## config.mk

```make
export PLATFORM = asap7
export DESIGN_NAME = bt_uart_msg_rx
export DESIGN_NICKNAME = d
export VERILOG_FILES = /design/src/rtl/bt_uart_msg_rx_pkg.sv /design/src/rtl/uart_rx_core.sv /design/src/rtl/bt_uart_msg_rx.sv
export SDC_FILE = /design/constraint.sdc
export NUM_CORES = 1
export LEC_CHECK = 0
export BUFFER_PORTS_ARGS = -buffer_cell BUFx2_ASAP7_75t_R
export CAP_MARGIN = 20
export CORE_ASPECT_RATIO = 0.5
export CORE_MARGIN = 2.5
export CORE_UTILIZATION = 25
export CORNER = BC
export CTS_CLUSTER_DIAMETER = 50
export DETAILED_ROUTE_END_ITERATION = 10
export GPL_ROUTABILITY_DRIVEN = 0
export GPL_TIMING_DRIVEN = 1
export SYNTH_ARGS = -nofsm -noshare
export SYNTH_HDL_FRONTEND = slang
export SYNTH_SLANG_ARGS = --single-unit
```

## constraint.sdc

```tcl
# times in ps, capacitances in fF
create_clock -name clk -period 460 [get_ports clk]
set_clock_uncertainty 10 [all_clocks]
set_input_delay 92 -clock clk [delete_from_list [all_inputs] [get_ports clk]]
set_output_delay 92 -clock clk [all_outputs]
set_load 5 [all_outputs]
```

## src/rtl/bt_uart_msg_rx_pkg.sv

```systemverilog
// Shared constants and bit-FSM state encoding for the Bluetooth UART receive path.
package bt_uart_msg_rx_pkg;

    localparam int unsigned DEF_CLKS_PER_BIT = 434;
    localparam int unsigned DEF_MAX_LEN      = 8;
    localparam int unsigned CNT_W            = 9;
    localparam int unsigned LEN_W            = 4;

    localparam logic [7:0] CHAR_HASH = 8'h23;

    typedef enum logic [2:0] {
        ST_IDLE  = 3'd0,
        ST_START = 3'd1,
        ST_DATA  = 3'd2,
        ST_STOP  = 3'd3,
        ST_BREAK = 3'd4
    } rx_state_e;

endpackage

```

## src/rtl/uart_rx_core.sv

```systemverilog
// 8N1 UART deserialiser: 2-flop input synchroniser plus mid-bit sampling bit FSM.
module uart_rx_core
    import bt_uart_msg_rx_pkg::*;
#(
    parameter int unsigned CLKS_PER_BIT = DEF_CLKS_PER_BIT
) (
    input  logic       clk,
    input  logic       rst,
    input  logic       rx,
    output logic [7:0] rx_byte,
    output logic       rx_byte_valid,
    output logic       frame_err,
    output logic       busy
);

    localparam logic [CNT_W-1:0] CNT_HALF = CNT_W'((CLKS_PER_BIT - 1) / 2);
    localparam logic [CNT_W-1:0] CNT_FULL = CNT_W'(CLKS_PER_BIT - 1);

    logic             rx_meta_q;
    logic             rx_s_q;
    rx_state_e        state_q;
    logic [CNT_W-1:0] cnt_q;
    logic [2:0]       bit_idx_q;
    logic [7:0]       shreg_q;

    // Synchroniser flops idle high so reset never looks like a start bit.
    always_ff @(posedge clk) begin
        if (rst) begin
            rx_meta_q <= 1'b1;
            rx_s_q    <= 1'b1;
        end else begin
            rx_meta_q <= rx;
            rx_s_q    <= rx_meta_q;
        end
    end

    always_ff @(posedge clk) begin
        if (rst) begin
            state_q       <= ST_IDLE;
            cnt_q         <= '0;
            bit_idx_q     <= '0;
            shreg_q       <= '0;
            rx_byte       <= '0;
            rx_byte_valid <= 1'b0;
            frame_err     <= 1'b0;
        end else begin
            rx_byte_valid <= 1'b0;
            frame_err     <= 1'b0;
            cnt_q         <= cnt_q + CNT_W'(1);
            unique case (state_q)
                ST_IDLE: begin
                    cnt_q <= '0;
                    if (!rx_s_q) begin
                        state_q <= ST_START;
                    end
                end
                ST_START: begin
                    // Re-check the line half a bit in; a short low pulse is ignored.
                    if (cnt_q == CNT_HALF) begin
                        cnt_q     <= '0;
                        bit_idx_q <= '0;
                        state_q   <= rx_s_q ? ST_IDLE : ST_DATA;
                    end
                end
                ST_DATA: begin
                    if (cnt_q == CNT_FULL) begin
                        cnt_q              <= '0;
                        shreg_q[bit_idx_q] <= rx_s_q;
                        if (bit_idx_q == 3'd7) begin
                            state_q <= ST_STOP;
                        end else begin
                            bit_idx_q <= bit_idx_q + 3'd1;
                        end
                    end
                end
                ST_STOP: begin
                    if (cnt_q == CNT_FULL) begin
                        cnt_q <= '0;
                        if (rx_s_q) begin
                            rx_byte       <= shreg_q;
                            rx_byte_valid <= 1'b1;
                            state_q       <= ST_IDLE;
                        end else begin
                            frame_err <= 1'b1;
                            state_q   <= ST_BREAK;
                        end
                    end
                end
                ST_BREAK: begin
                    // Line held low: wait for it to return high before hunting a new start bit.
                    cnt_q <= '0;
                    if (rx_s_q) begin
                        state_q <= ST_IDLE;
                    end
                end
                default: begin
                    cnt_q   <= '0;
                    state_q <= ST_IDLE;
                end
            endcase
        end
    end

    assign busy = (state_q != ST_IDLE);

endmodule

```

## src/rtl/bt_uart_msg_rx.sv

```systemverilog
// Bluetooth UART receiver: deserialises bytes and assembles terminator-delimited messages.
module bt_uart_msg_rx
    import bt_uart_msg_rx_pkg::*;
#(
    parameter int unsigned CLKS_PER_BIT = DEF_CLKS_PER_BIT,
    parameter int unsigned MAX_LEN      = DEF_MAX_LEN,
    parameter logic [7:0]  TERM_CHAR    = CHAR_HASH
) (
    input  logic                 clk,
    input  logic                 rst,
    input  logic                 rx,
    output logic [7:0]           rx_byte,
    output logic                 rx_byte_valid,
    output logic                 frame_err,
    output logic [8*MAX_LEN-1:0] msg_data,
    output logic [LEN_W-1:0]     msg_len,
    output logic                 msg_valid,
    output logic                 msg_overflow,
    output logic                 busy
);

    localparam logic [LEN_W-1:0] LEN_MAX = LEN_W'(MAX_LEN);

    logic [8*MAX_LEN-1:0] buf_q;
    logic [LEN_W-1:0]     count_q;
    logic                 ovf_q;

    uart_rx_core #(
        .CLKS_PER_BIT (CLKS_PER_BIT)
    ) u_core (
        .clk           (clk),
        .rst           (rst),
        .rx            (rx),
        .rx_byte       (rx_byte),
        .rx_byte_valid (rx_byte_valid),
        .frame_err     (frame_err),
        .busy          (busy)
    );

    // Message assembler; buffer is cleared after every message so unused bytes read as 0.
    always_ff @(posedge clk) begin
        if (rst) begin
            buf_q        <= '0;
            count_q      <= '0;
            ovf_q        <= 1'b0;
            msg_data     <= '0;
            msg_len      <= '0;
            msg_valid    <= 1'b0;
            msg_overflow <= 1'b0;
        end else begin
            msg_valid    <= 1'b0;
            msg_overflow <= 1'b0;
            if (frame_err) begin
                buf_q   <= '0;
                count_q <= '0;
                ovf_q   <= 1'b0;
            end else if (rx_byte_valid) begin
                if (rx_byte == TERM_CHAR) begin
                    if (ovf_q) begin
                        msg_overflow <= 1'b1;
                    end else begin
                        msg_data  <= buf_q;
                        msg_len   <= count_q;
                        msg_valid <= 1'b1;
                    end
                    buf_q   <= '0;
                    count_q <= '0;
                    ovf_q   <= 1'b0;
                end else if (count_q < LEN_MAX) begin
                    for (int unsigned i = 0; i < MAX_LEN; i++) begin
                        if (LEN_W'(i) == count_q) begin
                            buf_q[8*i +: 8] <= rx_byte;
                        end
                    end
                    count_q <= count_q + LEN_W'(1);
                end else begin
                    ovf_q <= 1'b1;
                end
            end
        end
    end

endmodule
```

## asap7_excerpts/config.mk

```make
# Some lines of asap7/config.mk
# A value set with ?= is a default, which the design's own settings replace.
export DONT_USE_CELLS          = *x1p*_ASAP7* *xp*_ASAP7*
export DONT_USE_CELLS          += SDF* ICG*
export IO_PLACER_H             ?= M4
export IO_PLACER_V             ?= M5
export PLACE_DENSITY ?= 0.60
export MIN_ROUTING_LAYER       ?= M2
export MIN_CLK_ROUTING_LAYER   ?= M4
export MAX_ROUTING_LAYER       ?= M7
```

## asap7_excerpts/tech.lef

```lef
# Some lines of asap7/lef/asap7_tech_1x_201209.lef
LAYER M1
  TYPE ROUTING ;
  DIRECTION VERTICAL ;
  PITCH 0.036 ;
  WIDTH 0.018 ;
END M1
LAYER M2
  TYPE ROUTING ;
  DIRECTION HORIZONTAL ;
  WIDTH 0.018 ;
  PITCH 0.045 0.036 ;
END M2
LAYER M3
  TYPE ROUTING ;
  DIRECTION VERTICAL ;
  PITCH 0.036 ;
  WIDTH 0.018 ;
END M3
LAYER M4
  TYPE ROUTING ;
  DIRECTION HORIZONTAL ;
  PITCH 0.048 ;
  WIDTH 0.024 ;
END M4
LAYER M5
  TYPE ROUTING ;
  DIRECTION VERTICAL ;
  PITCH 0.048 ;
  WIDTH 0.024 ;
END M5
LAYER M6
  TYPE ROUTING ;
  DIRECTION HORIZONTAL ;
  PITCH 0.064 ;
  WIDTH 0.032 ;
END M6
LAYER M7
  TYPE ROUTING ;
  DIRECTION VERTICAL ;
  PITCH 0.064 ;
  WIDTH 0.032 ;
  TYPE ROUTING ;
  DIRECTION VERTICAL ;
END M7
# Some lines of asap7/lef/asap7sc7p5t_28_R_1x_220121a.lef
SITE asap7sc7p5t
  CLASS CORE ;
  SIZE 0.054 BY 0.270 ;
END asap7sc7p5t
```

## asap7_excerpts/setRC.tcl

```tcl
# Some lines of asap7/setRC.tcl
# Resistance in kohm and capacitance in fF, per um of wire. Final timing uses extracted values instead.
set_layer_rc -layer M2 -resistance 4.62311E-02 -capacitance 1.84542E-01
set_layer_rc -layer M3 -resistance 3.63251E-02 -capacitance 1.53955E-01
set_layer_rc -layer M4 -resistance 2.03083E-02 -capacitance 1.89434E-01
set_layer_rc -layer M5 -resistance 1.93005E-02 -capacitance 1.71593E-01
set_layer_rc -layer M6 -resistance 1.18619E-02 -capacitance 1.76146E-01
set_layer_rc -layer M7 -resistance 1.25311E-02 -capacitance 1.47030E-01
set_wire_rc -signal -resistance 3.23151E-02 -capacitance 1.73323E-01
set_wire_rc -clock -resistance 5.13971E-02 -capacitance 1.44549E-01
```

## asap7_excerpts/cells.lib

```liberty
/* Excerpt of the cell library that the flow read, with its values unchanged. Cells: for some kinds
   of gate, the type with the most total area after synthesis of run 1. Some cells of the worst
   setup path after layout of run 1 are included. Some of that path's arcs have their delay table,
   with only the index points near the path's slews and loads. Of an arc's conditions, only those
   that set its delay on the path are kept. All files have the units and conditions of the first.
   Other cells, attributes and tables are omitted. */
/* asap7/lib/NLDM/asap7sc7p5t_INVBUF_RVT_FF_nldm_220122.lib.gz */
library (asap7sc7p5t_INVBUF_RVT_FF_nldm_211120) {
  delay_model : table_lookup;
  capacitive_load_unit (1,ff);
  leakage_power_unit : "1pW";
  time_unit : "1ps";
  voltage_unit : "1V";
  nom_temperature : 0;
  nom_voltage : 0.77;
  operating_conditions (PVT_0P77V_0C) {
    process : 1;
    temperature : 0;
    voltage : 0.77;
  }
  lu_table_template (delay_template_7x7_x1) {
    variable_1 : input_net_transition;
    variable_2 : total_output_net_capacitance;
  }
  cell (BUFx3_ASAP7_75t_R) {
    area : 0.08748;
    pin (Y) {
      direction : output;
      function : "A";
      timing () {
        related_pin : "A";
        timing_sense : positive_unate;
        timing_type : combinational;
        cell_fall (delay_template_7x7_x1) {
          index_1 ("80, 160");
          index_2 ("11.52, 23.04, 46.08, 92.16");
          values ( \
            "37.8172, 47.0131, 64.9496, 100.498", \
            "47.4446, 56.6964, 74.5096, 110.114" \
          );
        }
      }
    }
    pin (A) {
      direction : input;
      capacitance : 0.693513;
      rise_capacitance : 0.693366;
      fall_capacitance : 0.693513;
    }
  }
  cell (INVx1_ASAP7_75t_R) {
    area : 0.04374;
    leakage_power () {
      value : 32.6162;
    }
    pin (Y) {
      direction : output;
      function : "!A";
    }
    pin (A) {
      direction : input;
      capacitance : 0.683716;
      rise_capacitance : 0.683678;
      fall_capacitance : 0.683716;
    }
  }
}
/* asap7/lib/NLDM/asap7sc7p5t_OA_RVT_FF_nldm_211120.lib.gz */
library (asap7sc7p5t_OA_RVT_FF_nldm_211120) {
  lu_table_template (delay_template_7x7_x1) {
    variable_1 : input_net_transition;
    variable_2 : total_output_net_capacitance;
  }
  cell (OA211x2_ASAP7_75t_R) {
    area : 0.11664;
    leakage_power () {
      value : 109.87;
    }
    pin (Y) {
      direction : output;
      function : "(A1 * B * C) + (A2 * B * C)";
      timing () {
        related_pin : "B";
        timing_sense : positive_unate;
        timing_type : combinational;
        when : "(A1 * !A2 * C)";
        cell_rise (delay_template_7x7_x1) {
          index_1 ("10, 20, 40, 80");
          index_2 ("1.44, 2.88, 5.76");
          values ( \
            "21.0047, 23.8775, 28.6563", \
            "23.1398, 26.0131, 30.7879", \
            "26.4805, 29.3783, 34.2161", \
            "31.1731, 34.1676, 39.0616" \
          );
        }
      }
    }
    pin (A1) {
      direction : input;
      capacitance : 0.541166;
      rise_capacitance : 0.536639;
      fall_capacitance : 0.541166;
    }
    pin (A2) {
      direction : input;
      capacitance : 0.570419;
      rise_capacitance : 0.570067;
      fall_capacitance : 0.570419;
    }
    pin (B) {
      direction : input;
      capacitance : 0.437017;
      rise_capacitance : 0.437017;
      fall_capacitance : 0.430291;
    }
    pin (C) {
      direction : input;
      capacitance : 0.447261;
      rise_capacitance : 0.447261;
      fall_capacitance : 0.439142;
    }
  }
}
/* asap7/lib/NLDM/asap7sc7p5t_SIMPLE_RVT_FF_nldm_211120.lib.gz */
library (asap7sc7p5t_SIMPLE_RVT_FF_nldm_250407) {
  lu_table_template (delay_template_7x7) {
    variable_1 : input_net_transition;
    variable_2 : total_output_net_capacitance;
  }
  cell (NAND2x1_ASAP7_75t_R) {
    area : 0.08748;
    cell_leakage_power : 73.0228;
    leakage_power () {
      value : 73.0228;
    }
    pin (Y) {
      direction : output;
      function : "(!A) + (!B)";
      timing () {
        related_pin : "B";
        timing_sense : negative_unate;
        timing_type : combinational;
        cell_fall (delay_template_7x7) {
          index_1 ("40, 80");
          index_2 ("1.44, 2.88, 5.76");
          values ( \
            "12.2779, 17.3905, 25.3686", \
            "14.7092, 21.5665, 32.2384" \
          );
        }
      }
    }
    pin (A) {
      direction : input;
      capacitance : 1.07898;
      rise_capacitance : 1.07898;
      fall_capacitance : 1.04531;
    }
    pin (B) {
      direction : input;
      capacitance : 1.08055;
      rise_capacitance : 1.07894;
      fall_capacitance : 1.08055;
    }
  }
  cell (OR2x2_ASAP7_75t_R) {
    area : 0.08748;
    pin (Y) {
      direction : output;
      function : "(A) + (B)";
      timing () {
        related_pin : "B";
        timing_sense : positive_unate;
        timing_type : combinational;
        cell_fall (delay_template_7x7) {
          index_1 ("20, 40");
          index_2 ("1.44, 2.88");
          values ( \
            "20.7449, 23.1828", \
            "25.3558, 27.8826" \
          );
        }
      }
    }
    pin (A) {
      direction : input;
      capacitance : 0.574119;
      rise_capacitance : 0.561511;
      fall_capacitance : 0.574119;
    }
    pin (B) {
      direction : input;
      capacitance : 0.572042;
      rise_capacitance : 0.572042;
      fall_capacitance : 0.571471;
    }
  }
  cell (OR3x1_ASAP7_75t_R) {
    area : 0.08748;
    cell_leakage_power : 72.8067;
    leakage_power () {
      value : 72.8067;
    }
    pin (Y) {
      direction : output;
      function : "(A) + (B) + (C)";
    }
    pin (A) {
      direction : input;
      capacitance : 0.653695;
      rise_capacitance : 0.653695;
      fall_capacitance : 0.652467;
    }
    pin (B) {
      direction : input;
      capacitance : 0.613187;
      rise_capacitance : 0.60146;
      fall_capacitance : 0.613187;
    }
    pin (C) {
      direction : input;
      capacitance : 0.646268;
      rise_capacitance : 0.633163;
      fall_capacitance : 0.646268;
    }
  }
  cell (OR3x2_ASAP7_75t_R) {
    area : 0.10206;
    pin (Y) {
      direction : output;
      function : "(A) + (B) + (C)";
      timing () {
        related_pin : "C";
        timing_sense : positive_unate;
        timing_type : combinational;
        cell_fall (delay_template_7x7) {
          index_1 ("5, 10, 20, 40");
          index_2 ("23.04, 46.08");
          values ( \
            "54.1627, 81.231", \
            "55.0685, 82.1443", \
            "56.7753, 83.8553", \
            "59.8987, 86.976" \
          );
        }
      }
    }
    pin (A) {
      direction : input;
      capacitance : 0.654571;
      rise_capacitance : 0.654571;
      fall_capacitance : 0.653536;
    }
    pin (B) {
      direction : input;
      capacitance : 0.613134;
      rise_capacitance : 0.601292;
      fall_capacitance : 0.613134;
    }
    pin (C) {
      direction : input;
      capacitance : 0.643408;
      rise_capacitance : 0.630368;
      fall_capacitance : 0.643408;
    }
  }
  cell (OR5x1_ASAP7_75t_R) {
    area : 0.11664;
    pin (Y) {
      direction : output;
      function : "(A) + (B) + (C) + (D) + (E)";
      timing () {
        related_pin : "D";
        timing_sense : positive_unate;
        timing_type : combinational;
        cell_fall (delay_template_7x7) {
          index_1 ("20, 40");
          index_2 ("2.88, 5.76, 11.52");
          values ( \
            "41.9195, 50.4247, 65.15", \
            "44.7668, 53.2798, 68.0244" \
          );
        }
      }
    }
    pin (A) {
      direction : input;
      capacitance : 0.56734;
      rise_capacitance : 0.56734;
      fall_capacitance : 0.565436;
    }
    pin (B) {
      direction : input;
      capacitance : 0.522478;
      rise_capacitance : 0.511084;
      fall_capacitance : 0.522478;
    }
    pin (C) {
      direction : input;
      capacitance : 0.520474;
      rise_capacitance : 0.508527;
      fall_capacitance : 0.520474;
    }
    pin (D) {
      direction : input;
      capacitance : 0.52088;
      rise_capacitance : 0.508005;
      fall_capacitance : 0.52088;
    }
    pin (E) {
      direction : input;
      capacitance : 0.561649;
      rise_capacitance : 0.547954;
      fall_capacitance : 0.561649;
    }
  }
}
/* asap7/lib/NLDM/asap7sc7p5t_SEQ_RVT_FF_nldm_220123.lib */
library (asap7sc7p5t_SEQ_RVT_FF_nldm_220123) {
  lu_table_template (delay_template_7x7) {
    variable_1 : input_net_transition;
    variable_2 : total_output_net_capacitance;
  }
  cell (DFFHQNx1_ASAP7_75t_R) {
    area : 0.2916;
    leakage_power () {
      value : 150.698;
    }
    pin (QN) {
      direction : output;
      function : "IQN";
      timing () {
        related_pin : "CLK";
        timing_sense : non_unate;
        timing_type : rising_edge;
        cell_rise (delay_template_7x7) {
          index_1 ("10, 20, 40");
          index_2 ("5.76, 11.52");
          values ( \
            "53.2093, 69.1807", \
            "55.7888, 71.7458", \
            "59.4977, 75.4545" \
          );
        }
      }
    }
    pin (CLK) {
      direction : input;
      capacitance : 0.52201;
      rise_capacitance : 0.517449;
      fall_capacitance : 0.52201;
    }
    pin (D) {
      direction : input;
      capacitance : 0.62135;
      rise_capacitance : 0.62135;
      fall_capacitance : 0.619256;
    }
    ff (IQN,IQNN) {
      clocked_on : "CLK";
      next_state : "!D";
    }
  }
}
```

After elaboration in Yosys (flattened, before gate mapping)

Index checks and enable logic that the tools add are counted.

Output and inout port bits: 81
Register bits: 174
Bits of input ports: 3

Reduce and logical (&&, ||, !) cells: 33
Multiplexer cells: 37
Add/subtract/negate cells: 3
Bitwise gates (word level): 6
Equal/unequal tests: 23
Magnitude comparators: 3

Operator list:

| operator                                                                | count |
|---|---|
| 64-bit 2-to-1 mux                                                       | 2 |
| 8-bit 2-to-1 mux                                                        | 8 |
| 3-bit 2-to-1 mux                                                        | 10 |
| 3-bit AND reduction                                                     | 9 |
| 2-bit nonzero test                                                      | 10 |
| 9-bit 2-to-1 mux                                                        | 2 |
| 9-bit case mux with 2 select lines                                      | 1 |
| 3-bit by 4-bit equality test with 1-bit output, first input constant    | 4 |
| 3-bit case mux with 5 select lines                                      | 1 |
| 2-bit by 1-bit inequality test with 1-bit output, second input constant | 5 |
| 9-bit by 1-bit adder with 9-bit output, second input constant           | 1 |
| 9-bit by 8-bit equality test with 1-bit output, second input constant   | 1 |
| 9-bit equality test, second input constant                              | 1 |
| 8-bit bitwise mux                                                       | 1 |
| 2-bit by 4-bit equality test with 1-bit output, first input constant    | 2 |
| 8-bit by 6-bit equality test with 1-bit output, second input constant   | 1 |
| 4-bit 2-to-1 mux                                                        | 2 |
| 4-bit AND reduction                                                     | 2 |
| 1-bit 2-to-1 mux                                                        | 7 |
| 3-bit by 2-bit equality test with 1-bit output, second input constant   | 2 |
| 3-bit equality test, second input constant                              | 2 |
| 2-bit inequality test, second input constant                            | 3 |
| 1-bit inverter                                                          | 6 |
| 3-bit case mux with 2 select lines                                      | 1 |
| other kinds (18)                                                        | 21 |

Logic depth before layout (Yosys ltp)

Gate-level depths: netlist of run 1.

Depth after elaboration: 5
Gate-level depth with buffers: 10

By module

A second synthesis of run 1 with hierarchy kept.

Cell total of the unflattened synthesis: 879
Area total of the unflattened synthesis: 112.543 sq um

By module, submodules not included:

| module         | area an instance (sq um) | seq. area each (sq um) | cells an instance | times used |
|---|---|---|---|---|
| bt_uart_msg_rx | 87.553                   | 40.532                 | 683               | 1 |
| uart_rx_core   | 24.990                   | 10.206                 | 196               | 1 |

Worst setup path after synthesis of run 1

No wires, ideal clock.

Path type: reg-to-reg
From: reg u_core.rx_byte_valid
To: reg buf_q[2]
Clock period less this slack: 242.1 ps
Cell stages (with the launch flop): 9
Setup slack: 217.9 ps
Required time: 439.9 ps
Library setup time: 10.1 ps
Arrival time: 222.0 ps
Cell sequence: DFFHQNx1 -> INVx1 -> AND2x2 -> AND4x1 -> BUFx2 -> OR2x2 -> BUFx2 -> NAND2x1 -> OA211x2

Word-level cells in the longest chain between the ends: 1

Ends and longest elaborated chain:

| what                           | line                 | text |
|---|---|---|
| start: declaration             | uart_rx_core.sv:11   | `output logic rx_byte_valid,` |
| start signal: assignment       | uart_rx_core.sv:44   | `rx_byte_valid <= 1'b0;` |
| start signal: assignment       | uart_rx_core.sv:47   | `rx_byte_valid <= 1'b0;` |
| start signal: assignment       | uart_rx_core.sv:81   | `rx_byte_valid <= 1'b1;` |
| 3-bit AND reduction (no line)  | n/a                  |  |
| end signal: indexed assignment | bt_uart_msg_rx.sv:72 | `buf_q[8*i +: 8] <= rx_byte;` |
| end: declaration               | bt_uart_msg_rx.sv:24 | `logic [8*MAX_LEN-1:0] buf_q;` |

No other way between the ends.
A chain may end at the register's enable or synchronous reset.

Worst setup path in the final report of run 1

From: reg u_core.rx_byte[7]
To: reg msg_data[55]

Word-level cells in the longest chain between the ends: 2

Ends and longest elaborated chain:

| what                                           | line                 | text |
|---|---|---|
| start: declaration                             | uart_rx_core.sv:10   | `output logic [7:0] rx_byte,` |
| start signal: assignment                       | uart_rx_core.sv:80   | `rx_byte <= shreg_q;` |
| 8-bit by 6-bit equality test with 1-bit output | bt_uart_msg_rx.sv:58 | `if (rx_byte == TERM_CHAR) begin` |
| 4-bit AND reduction (no line)                  | n/a                  |  |
| end signal: assignment                         | bt_uart_msg_rx.sv:62 | `msg_data <= buf_q;` |
| end: declaration                               | bt_uart_msg_rx.sv:15 | `output logic [8*MAX_LEN-1:0] msg_data,` |

No other way between the ends.

Cells and area after synthesis of run 1, for the excerpt's cell types

Cells by type:

| library cell     | count | total area (sq um) |
|---|---|---|
| DFFHQNx1         | 174   | 50.738 |
| OA211x2          | 119   | 13.880 |
| NAND2x1          | 154   | 13.472 |
| INVx1            | 134   | 5.861 |
| OR3x1            | 39    | 3.412 |
| OR2x2            | 14    | 1.225 |
| BUFx3            | 10    | 0.875 |
| OR5x1            | 1     | 0.117 |
| other types (20) | 189   | 18.487 |
| all cells        | 834   | 108.067 |

Slew, load and delay along the final worst setup path of run 1

Extracted parasitics: loads include the wires, and delays are computed at the effective capacitance, not at the whole load.

Path type: reg-to-reg
Clock arrival at the launching flip-flop: 59.4 ps

Arc by arc:

| library cell | timing arc | edges        | wire delay to the input (ps) | input transition (ps) | output load (fF) | cell delay (ps) | output arrival (ps) |
|---|---|---|---|---|---|---|---|
| DFFHQNx1     | CLK to QN  | rise to rise | 0.0                          | 11.6                  | 10.51            | 66.1            | 125.5 |
| NAND2x1      | B to Y     | rise to fall | 0.5                          | 72.0                  | 1.83             | 15.9            | 142.0 |
| OR5x1        | D to Y     | fall to fall | 0.2                          | 23.1                  | 5.62             | 50.0            | 192.1 |
| OR2x2        | B to Y     | fall to fall | 0.9                          | 37.6                  | 2.14             | 26.0            | 218.9 |
| OR3x2        | C to Y     | fall to fall | 0.1                          | 10.7                  | 28.13            | 55.5            | 274.5 |
| BUFx3        | A to Y     | fall to fall | 11.5                         | 90.1                  | 34.71            | 50.0            | 336.0 |
| NAND2x1      | B to Y     | fall to rise | 13.2                         | 79.5                  | 0.85             | 19.0            | 368.2 |
| OA211x2      | B to Y     | rise to rise | 0.1                          | 20.8                  | 0.74             | 21.9            | 390.2 |

Arrival time: 390.3 ps
Required time: 501.4 ps
Setup slack: 111.2 ps

==> flow_summary.yaml, run 1 <==
place:
  portBuffers: 83
  dp_hpwl_um: 1602
worst_setup_path:
  reg2reg_to: "msg_data[55]$_SDFFE_PP0P_"
  cp.required_ps: 501
  cp_max_fo: 37
  critical_path_class: "flop to flop"
  reg2reg_depth: 7
  ff2ff_setup_slack_ps: 111
  cp-end-kind: "flop"
  cp.arrival_ps: 390
  crit_path_start_kind: "flop"
  r2r_start: "u_core.rx_byte[7]$_SDFFE_PP0P_"
  crit_start: "u_core.rx_byte[7]$_SDFFE_PP0P_"
clocking:
  post-cts-setup-buffers: 0
  cts_inserted_buffers: 17
  cts_tree: "built"
  clk_pin_slew_ps: 12
  cts_hold_buf: 0
  clkSinkCount: 174
  h-tree-depth: 4
  ctsResizeCount: 0
  clkLatencyLatePin_ps: 60
  root_buffer: "BUFx8"
  cts_max_path_buffers: 2
die:
  die_h_um: 19.70
  rows: 53
  dieArea_sq_um: 677.8
  core_area_sq_um: 419.6
  initial_utilization: 0.2575
  num_io_pins: 84
  die_w_um: 34.40
detailed_routing:
  initialDrtViolationCount: 186
  first_pass_iters: 4
  drc: 0
  routed_wl_um: 2166
  ant_nets: 0
  routedWlPerCell_um: 2.121
  vias: 6922
  drt-vias-per-instance: 6.780
flow_run:
  cap_viol_max_count: 0
hold_path:
  hold_class: "flop to flop"
  worstHoldStart: "u_core.rx_meta_q$_SDFF_PP1_"
  hold_end: "u_core.rx_s_q$_SDFF_PP1_"
  hold_depth: 1
timing:
  slew_headroom: 0.5408
  worst_slew_pin_slew_ps: 147.0
  rsz0062_at_grt: "no"
  finalCritPeriodShare: 0.7583
  fmax_ghz: 2.867
  finalMaxSlewViolations: 0
  setup_tns_ps: 0
  period_minus_slack_ps: 348.8
  finalSetupViolCount: 0
  finalHoldViolations: 0
synth:
  synth_cell_types: 28
  synth_area_sq_um: 108.1
  avgSynthCellArea_sq_um: 0.1296
  yosys_warnings: 1
  ys_ff_latch: 174
  ys_seq_area_frac: 0.4695
  synthCells: 834
  synth.net_count: 837
cells_and_area:
  drive_above_1_share: 0.3209
  antenna_cells: 0
  layout-area-overhead-vs-synth_pct: 12.78
  num-nets-final: 878
pwr:
  power.density_nw_per_um2: 11050
  p_total_mw: 1.346
  power_frac_clock: 0.518
  p_sw_frac: 0.2398
  p_int_mw: 1.023
  ir_drop_mv: 4.879
  p_leak_nw: 82.91
  seq_power_share: 0.432
  p_comb_frac: 0.049
  power_switching_uw: 322.8
global_routing:
  grt_pass1_vias: 6560
  grt-ovfl-total: 0
  grt_max_degree: 56
  grt_pass1_wl_um: 3384
  track_usage: 0.03807
outcome:
  outcome: "completed"
power groups by stage:
stage / Clock [mW] / Sequential, mW / Combinational, mW
floorplan: 0 / 0.597 / 0.0629
global placement: 0 / 0.600 / 0.0654
detailed placement: 0 / 0.600 / 0.0660
CTS: 0.702 / 0.583 / 0.0665
global route: 0.723 / 0.582 / 0.0698
finish: 0.698 / 0.582 / 0.0664
worst max path at each step:
stage	to	slack (ps)	cells after the start
finish	msg_data[55]$_SDFFE_PP0P_	111	7
global route	msg_data[51]$_SDFFE_PP0P_	104	7
CTS	msg_data[55]$_SDFFE_PP0P_	119	7
detailed placement	msg_data[55]$_SDFFE_PP0P_	118	7
global placement	msg_data[51]$_SDFFE_PP0P_	122	7
floorplan	buf_q[2]$_SDFFE_PP0P_	218	8
state kept, by name, summed over array words and instances, names as in the netlist, 3 cells and up:
register / cells
u_core.bit_idx_q: 3
msg_len: 4
buf_q: 64
u_core.cnt_q: 9
u_core.rx_byte: 8
count_q: 4
u_core.shreg_q: 8
msg_data: 64
u_core.state_q: 3
worst max-delay path, stage by stage, from the launching register on:
cell and delay [ps]:
DFFHQNx1 66, NAND2x1 16, OR5x1 50, OR2x2 26, OR3x2 55, BUFx3 50, NAND2x1 19, OA211x2 22
cell usage after synthesis:
cell / n / area, sq um
DFFHQNx1: 174 / 50.74
NAND2x1: 154 / 13.47
INVx1: 134 / 5.861
OA211x2: 119 / 13.88
BUFx2: 46 / 3.353
OR3x1: 39 / 3.412
AND3x1: 25 / 2.187
AOI21x1: 24 / 2.799
AND2x2: 16 / 1.400
OR2x2: 14 / 1.225
AND4x1: 11 / 1.123
NOR2x1: 11 / 0.9623
BUFx3: 10 / 0.8748
AO21x1: 9 / 0.7873
OAI21x1: 9 / 1.050
BUFx6f: 8 / 1.166
OA21x2: 8 / 0.8165
AND5x1: 4 / 0.4666
AO32x1: 3 / 0.3499
AOI211x1: 3 / 0.5249
OR4x1: 3 / 0.3062
XOR2x2: 3 / 0.4811
BUFx4f: 2 / 0.2333
AO22x1: 1 / 0.1312
INVx2: 1 / 0.05832
NOR2x2: 1 / 0.1458
OA22x2: 1 / 0.1458
OR5x1: 1 / 0.1166
layout by cell type (no fill, tap or decap), drive strengths merged, types with 12 or more instances in the layout:
cell,n
AOI21,24
DFFHQN,174
OR2,14
AND3,25
NOR2,12
OR3,39
OA211,119
BUF,109
AND2,16
NAND2,154
INV,139
metrics by stage:
stage | cell area [sq um] | setup slack, ps | hold slack (ps) | cells | util
final | 121.9 | 111.2 | 21.91 | 1021 | 0.2905
after global routing | 121.9 | 103.8 | 23.17 | 1021 | 0.2905
after CTS | 121.9 | 118.8 | 22.47 | 1021 | 0.2905
after detailed placement | 112.8 | 117.8 | 22.14 | 989 | 0.2689
after global placement | 112.8 | 122.2 | 22.07 | 989 | 0.2689
after floorplan | 108.1 | 217.9 | 20.38 | 834 | -
cell families after synthesis:
kind of cell,share of synthesized area
AND/OR/NAND/NOR,0.2296
buffers and inverters,0.1069
AO/OA/AOI/OAI,0.1896
flip-flops,0.4695
XOR/XNOR,0.004452
cell type report:
class / count / area, sq um
multi-input cells: 459 / 45.80
clock inverters: 11 / 2.668
repair buffers: 88 / 6.488
flip-flops and latches: 174 / 50.74
fillers: 1786 / 297.7
clock buffers: 21 / 6.371
inverters: 135 / 5.934
well taps: 133 / 3.878
metal layers:
layer | vias to the layer above | GRT usage | wire length [um]
M1 | 2808 | - | -
M2 | 3715 | 0.07649 | 801
M3 | 296 | 0.08576 | 1163
M4 | 103 | 0.007020 | 96
M5 | 0 | 0.01381 | 105
M6 | 0 | 0 | 0
M7 | - | 0 | 0
(Power assumes the default switching activity.)
==> run 2: changes to the inputs <==
Settings changed: ABC_AREA set to 1.
Clock period 460 ps to 300 ps, I/O delays scaled along.
==> run 2 against run 1 <==
  * Die area grew 19%
  * Critical path depth shrank 5
  * Count of clock-buffer cells in the layout shrank 1
  * Final cell count grew 22%
  * Worst setup slack lost 64 ps
  * Total power grew 53%
  * Synthesized cell count grew 22%
  * Largest power group unchanged
==> flow_summary.yaml, run 2 <==
outcome:
  outcome: "completed"
synth:
  ys_seq_area_frac: 0.3773
  async_flop_share: 0
  yosys_warnings: 1
  avgSynthCellArea_sq_um: 0.1324
  synth_top_cell_by_area: "DFFHQNx1"
  synth_ff_type: "DFFHQNx1"
  yosys-top-cells-count: "INVx1 (182), DFFHQNx1 (174), OAI21x1 (139), NOR2x1 (83), NAND2x1 (73)"
  synth_top_area_frac: 0.3773
  synth_area_sq_um: 134.5
  synth_area_leaders: "DFFHQNx1 (38%), OAI21x1 (12%), NOR2x2 (7.3%), AND2x4 (6.6%), INVx1 (5.9%)"
  ys_ff_latch: 174
  synth.net_count: 1019
  synthCells: 1016
  yosysMostFrequentCell: "INVx1"
  synth_cell_types: 30
detailed_routing:
  routed_wl_um: 2345
  wl_m2_um: 947
  drc: 0
  initialDrtViolationCount: 153
  wl_m4_um: 62
  wl_m3_um: 1235
  routedWlPerCell_um: 1.876
  first_pass_iters: 4
  ant_nets: 0
  vias: 7538
  drt-vias-per-instance: 6.030
clocking:
  cts_hold_buf: 0
  clk_pin_slew_ps: 12
  cts_inserted_buffers: 17
  post-cts-setup-buffers: 0
  cts_max_path_buffers: 2
  ctsResizeCount: 0
  h-tree-depth: 4
  clkSinkCount: 174
  clkLatencyLatePin_ps: 60
  root_buffer: "BUFx8"
  cts_tree: "built"
worst_setup_path:
  cp-end-kind: "output pin"
  cp.required_ps: 230
  slowest_stage: "INVx1"
  crit_path_start_kind: "flop"
  crit_buf_inv: 2
  cp_top_family: "buffers and inverters"
  cp_cell_sequence: "INVx1 > BUFx2"
  critPathMaxStageDelay_ps: 48
  critical_path_class: "flop to output pin"
  ff2ff_setup_slack_ps: 58
  cp_max_fo: 9
  cp.arrival_ps: 183
hold_path:
  hold_class: "input pin to flop"
global_routing:
  grt-ovfl-total: 0
  grt_pass1_vias: 7331
  grt_max_degree: 58
  track_usage: 0.03561
  grt_pass1_wl_um: 3744
flow_run:
  cap_viol_max_count: 0
timing:
  finalCritPeriodShare: 0.8428
  worst_slew_pin_slew_ps: 99.01
  period_minus_slack_ps: 252.9
  finalHoldViolations: 0
  rsz0062_at_grt: "no"
  setup_tns_ps: 0
  hold_slack_ps: 4.255
  finalSetupViolCount: 0
  fmax_ghz: 3.955
  finalMaxSlewViolations: 0
  slew_headroom: 0.6906
place:
  placed_area_sq_um: 140.8
  portBuffers: 83
  place_inst: 1218
  dp_hpwl_um: 1768
cells_and_area:
  fin_area_sq_um: 149.5
  num-nets-final: 1089
  layout-area-overhead-vs-synth_pct: 11.16
  reg_top3: "buf_q: 64 flops, msg_data: 64 flops, u_core.cnt_q: 9 flops"
  layout_commonest_cell: "INVx1"
  drive_above_1_share: 0.3076
  antenna_cells: 0
  final_cell_mix: "INVx1 (181), DFFHQNx1 (174), OAI21x1 (139)"
  layout.cells.non_filler: 1250
die:
  die_h_um: 21.40
  dieArea_sq_um: 808.9
  core_area_sq_um: 530.1
  num_io_pins: 84
  rows: 60
  die_w_um: 37.80
  initial_utilization: 0.2537
pwr:
  p_leak_nw: 98.91
  power.density_nw_per_um2: 13760
  ir_drop_mv: 6.982
  p_total_mw: 2.057
[run 2: cell types whose count changed in the layout (fill, tap and decap cells not counted), moves of 61 or more]
cell and change:
AND2x4 +61, NAND2x1 -81, OAI21x1 +130, NOR2x1 +72
OA211x2 -119, NOR2x2 +66
[run 2: logic make-up (layout without fill, tap and decap cells)]
group,count (synthesis),count (layout),share of synthesized area
AO/OA/AOI/OAI,200,200,0.1723
XOR/XNOR,5,5,0.005963
buffers and inverters,238,321,0.1097
flip-flops,174,174,0.3773
AND/OR/NAND/NOR,399,399,0.3348
[run 2: metal layers]
metal | up-vias | GRT usage | part of all wire
M1 | 3223 | - | -
M2 | 4036 | 0.07551 | 0.40
M3 | 182 | 0.07762 | 0.53
M4 | 97 | 0.006563 | 0.026
M5 | 0 | 0.01212 | 0.042
M6 | 0 | 0 | 0
M7 | - | 0 | 0
[run 2: worst paths after layout]
path / from / depth (start not counted) / to
setup / recovery: u_core.rx_byte[3]$_SDFFE_PP0P_ / 2 / rx_byte[3]
hold / removal: rx / 2 / u_core.rx_meta_q$_SDFF_PP1_
setup reg to reg: u_core.rx_byte[0]$_SDFFE_PP0P_ / 8 / buf_q[12]$_SDFFE_PP0P_
hold reg to reg: u_core.rx_meta_q$_SDFF_PP1_ / 1 / u_core.rx_s_q$_SDFF_PP1_
[run 2: area by class of cell]
| type | count | area, sq um |
|---|---|---|
| Multi-Input combinational cell | 604 | 68.99 |
| Clock inverter | 12 | 2.712 |
| Inverter | 188 | 8.340 |
| Sequential cell | 174 | 50.74 |
| Clock buffer | 20 | 5.978 |
| Timing Repair Buffer | 101 | 8.325 |
| Fill cell | 2405 | 380.6 |
| Tap cell | 151 | 4.403 |
[run 2: worst reg2reg max path: stages (launching register included)]
cell	delay, ps
DFFHQNx1	40
INVx2	10
AND4x1	27
NAND2x2	13
NOR2x2	21
BUFx6f	28
NOR2x1	43
AND2x2	32
NOR2x1	8
[run 2: stage by stage]
stage | utilization | worst slack (ps)
after floorplan | - | 81.09
after global placement | 0.2656 | 57.09
after detailed placement | 0.2656 | 55.12
after CTS | 0.2820 | 44.93
after global routing | 0.2820 | 36.60
final | 0.2820 | 47.15
[run 2: where the power goes]
group          switching (mW)  internal (mW)
logic                  0.0846         0.0312
clock network           0.450          0.611
registers             0.00189          0.878
total                   0.536           1.52
==> run 3: changes to the inputs <==
Clock period 300 ps to 227 ps, I/O delays scaled along.
==> run 3 against run 2 <==
  * Global-route usage rose by 0.058 points
  * First-iteration DRC count decreased by 29%
  * Flip-flop and latch count unchanged
  * Critical endpoint is now msg_data[49]$_SDFFE_PP0P_
==> flow_summary.yaml, run 3 (synthesized netlist as in run 2, its figures left out) <==
worst_setup_path:
  ff2ff_setup_slack_ps: 10
  cp-end-kind: "flop"
  cp.required_ps: 265
  cp.arrival_ps: 255
  critical_path_class: "flop to flop"
  crit_path_start_kind: "flop"
  reg2reg_depth: 8
  r2r_start: "u_core.rx_byte[5]$_SDFFE_PP0P_"
  cp_max_fo: 15
  reg2reg_to: "msg_data[49]$_SDFFE_PP0P_"
place:
  place_inst: 1258
  portBuffers: 83
  preCtsSetupSlack_ps: 7.604
  dp_hpwl_um: 1846
hold_path:
  hold_class: "input pin to flop"
  worstHoldStart: "rst"
  hold_depth: 3
  hold_end: "u_core.state_q[0]$_SDFFE_PP0P_"
timing:
  period_minus_slack_ps: 216.6
  fin_ws_ps: 10.35
  slew_headroom: 0.7665
  hold_slack_ps: 6.391
  rsz0062_at_grt: "no"
  setup_tns_ps: 0
  fmax_ghz: 4.616
  worst_slew_pin_slew_ps: 74.72
  finalSetupViolCount: 0
  finalCritPeriodShare: 0.9544
  finalMaxSlewViolations: 0
  finalHoldViolations: 0
detailed_routing:
  initialDrtViolationCount: 108
  routedWlPerCell_um: 1.840
  ant_nets: 0
  routed_wl_um: 2377
  vias: 7694
  wl_m3_um: 1284
  drt-vias-per-instance: 5.955
  first_pass_iters: 2
  wl_m2_um: 918
  wl_m4_um: 80
  drc: 0
die:
  initial_utilization: 0.2537
  die_h_um: 21.40
  die_w_um: 37.80
  core_area_sq_um: 530.1
  dieArea_sq_um: 808.9
  num_io_pins: 84
  rows: 60
pwr:
  ir_drop_mv: 8.033
  power.density_nw_per_um2: 17950
  p_leak_nw: 103.8
global_routing:
  grt_pass1_wl_um: 3789
  grt_max_degree: 25
  grt-ovfl-total: 0
  track_usage: 0.03619
  grt_pass1_vias: 7594
clocking:
  cts_inserted_buffers: 17
  h-tree-depth: 4
  cts_tree: "built"
  post-cts-setup-buffers: 0
  clkLatencyLatePin_ps: 67
  cts_max_path_buffers: 2
  clkSinkCount: 174
  root_buffer: "BUFx8"
  clk_pin_slew_ps: 11
cells_and_area:
  drive_above_1_share: 0.3330
  layout-area-overhead-vs-synth_pct: 13.53
  reg_top3: "buf_q: 64 flops, msg_data: 64 flops, u_core.cnt_q: 9 flops"
  antenna_cells: 0
  layout_commonest_cell: "INVx1"
  num-nets-final: 1132
  final_util: 0.2880
  final_cell_mix: "INVx1 (181), DFFHQNx1 (174), OAI21x1 (139)"
  layout.cells.non_filler: 1292
flow_run:
  cap_viol_max_count: 0
outcome:
  outcome: "completed"
[run 3: cell count changes in the layout (fill, tap and decap cells not counted), sizes merged]
cell     before  now
BUF         121  166
INV         194  193
CKINVDC       6    4
[run 3: cell type report]
cell class	instances	area [sq um]
flip-flops and latches	174	50.74
inverters	188	8.340
well taps	151	4.403
clock buffers	22	6.561
fillers	2370	377.4
repair buffers	144	11.81
clock inverters	9	1.837
multi-input cells	604	68.99
[run 3: power breakdown]
part           switching [mW]  leakage (nW)  internal [mW]
clock                   0.549          7.45          0.868
combinational           0.113          67.6         0.0460
sequential            0.00253          28.7           1.16
[run 3: how the worst max path moves through the flow]
stage | slack [ps] | to | startpoint
CTS | 12 | msg_data[49]$_SDFFE_PP0P_ | u_core.rx_byte[5]$_SDFFE_PP0P_
global placement | 10 | buf_q[23]$_SDFFE_PP0P_ | u_core.rx_byte[1]$_SDFFE_PP0P_
global route | 5 | buf_q[34]$_SDFFE_PP0P_ | count_q[2]$_SDFFE_PP0P_
floorplan | 9 | buf_q[52]$_SDFFE_PP0P_ | u_core.rx_byte_valid$_SDFF_PP0_
detailed placement | 8 | buf_q[23]$_SDFFE_PP0P_ | u_core.rx_byte[1]$_SDFFE_PP0P_
finish | 10 | msg_data[49]$_SDFFE_PP0P_ | u_core.rx_byte[5]$_SDFFE_PP0P_
[run 3: what timing repair did]
action / CTS / global route
hold buffers: 3 / 0
endpoints found under the hold margin: 4 / 0
resized for setup: 0 / 0
[run 3: critical path: stages, from the launching register on]
cell      delay (ps)
DFFHQNx1          40
INVx2              9
AND4x1            27
NAND2x2           10
NOR2x2            14
NAND2x2           27
BUFx3             35
AND2x2            23
NOR2x1             8
[run 3: per-layer routing]
layer  track usage  part of all wire
M5         0.01148             0.039
M7               0                 0
M2         0.07251              0.39
M3         0.08228              0.54
M6               0                 0
M4        0.007875             0.034
[run 3: metrics by stage]
step	cell area (sq um)	power, mW
finish	152.7	2.741
global route	152.7	2.802
CTS	152.7	2.759
detailed placement	144.1	1.360
global placement	144.1	1.360
floorplan	134.5	1.337
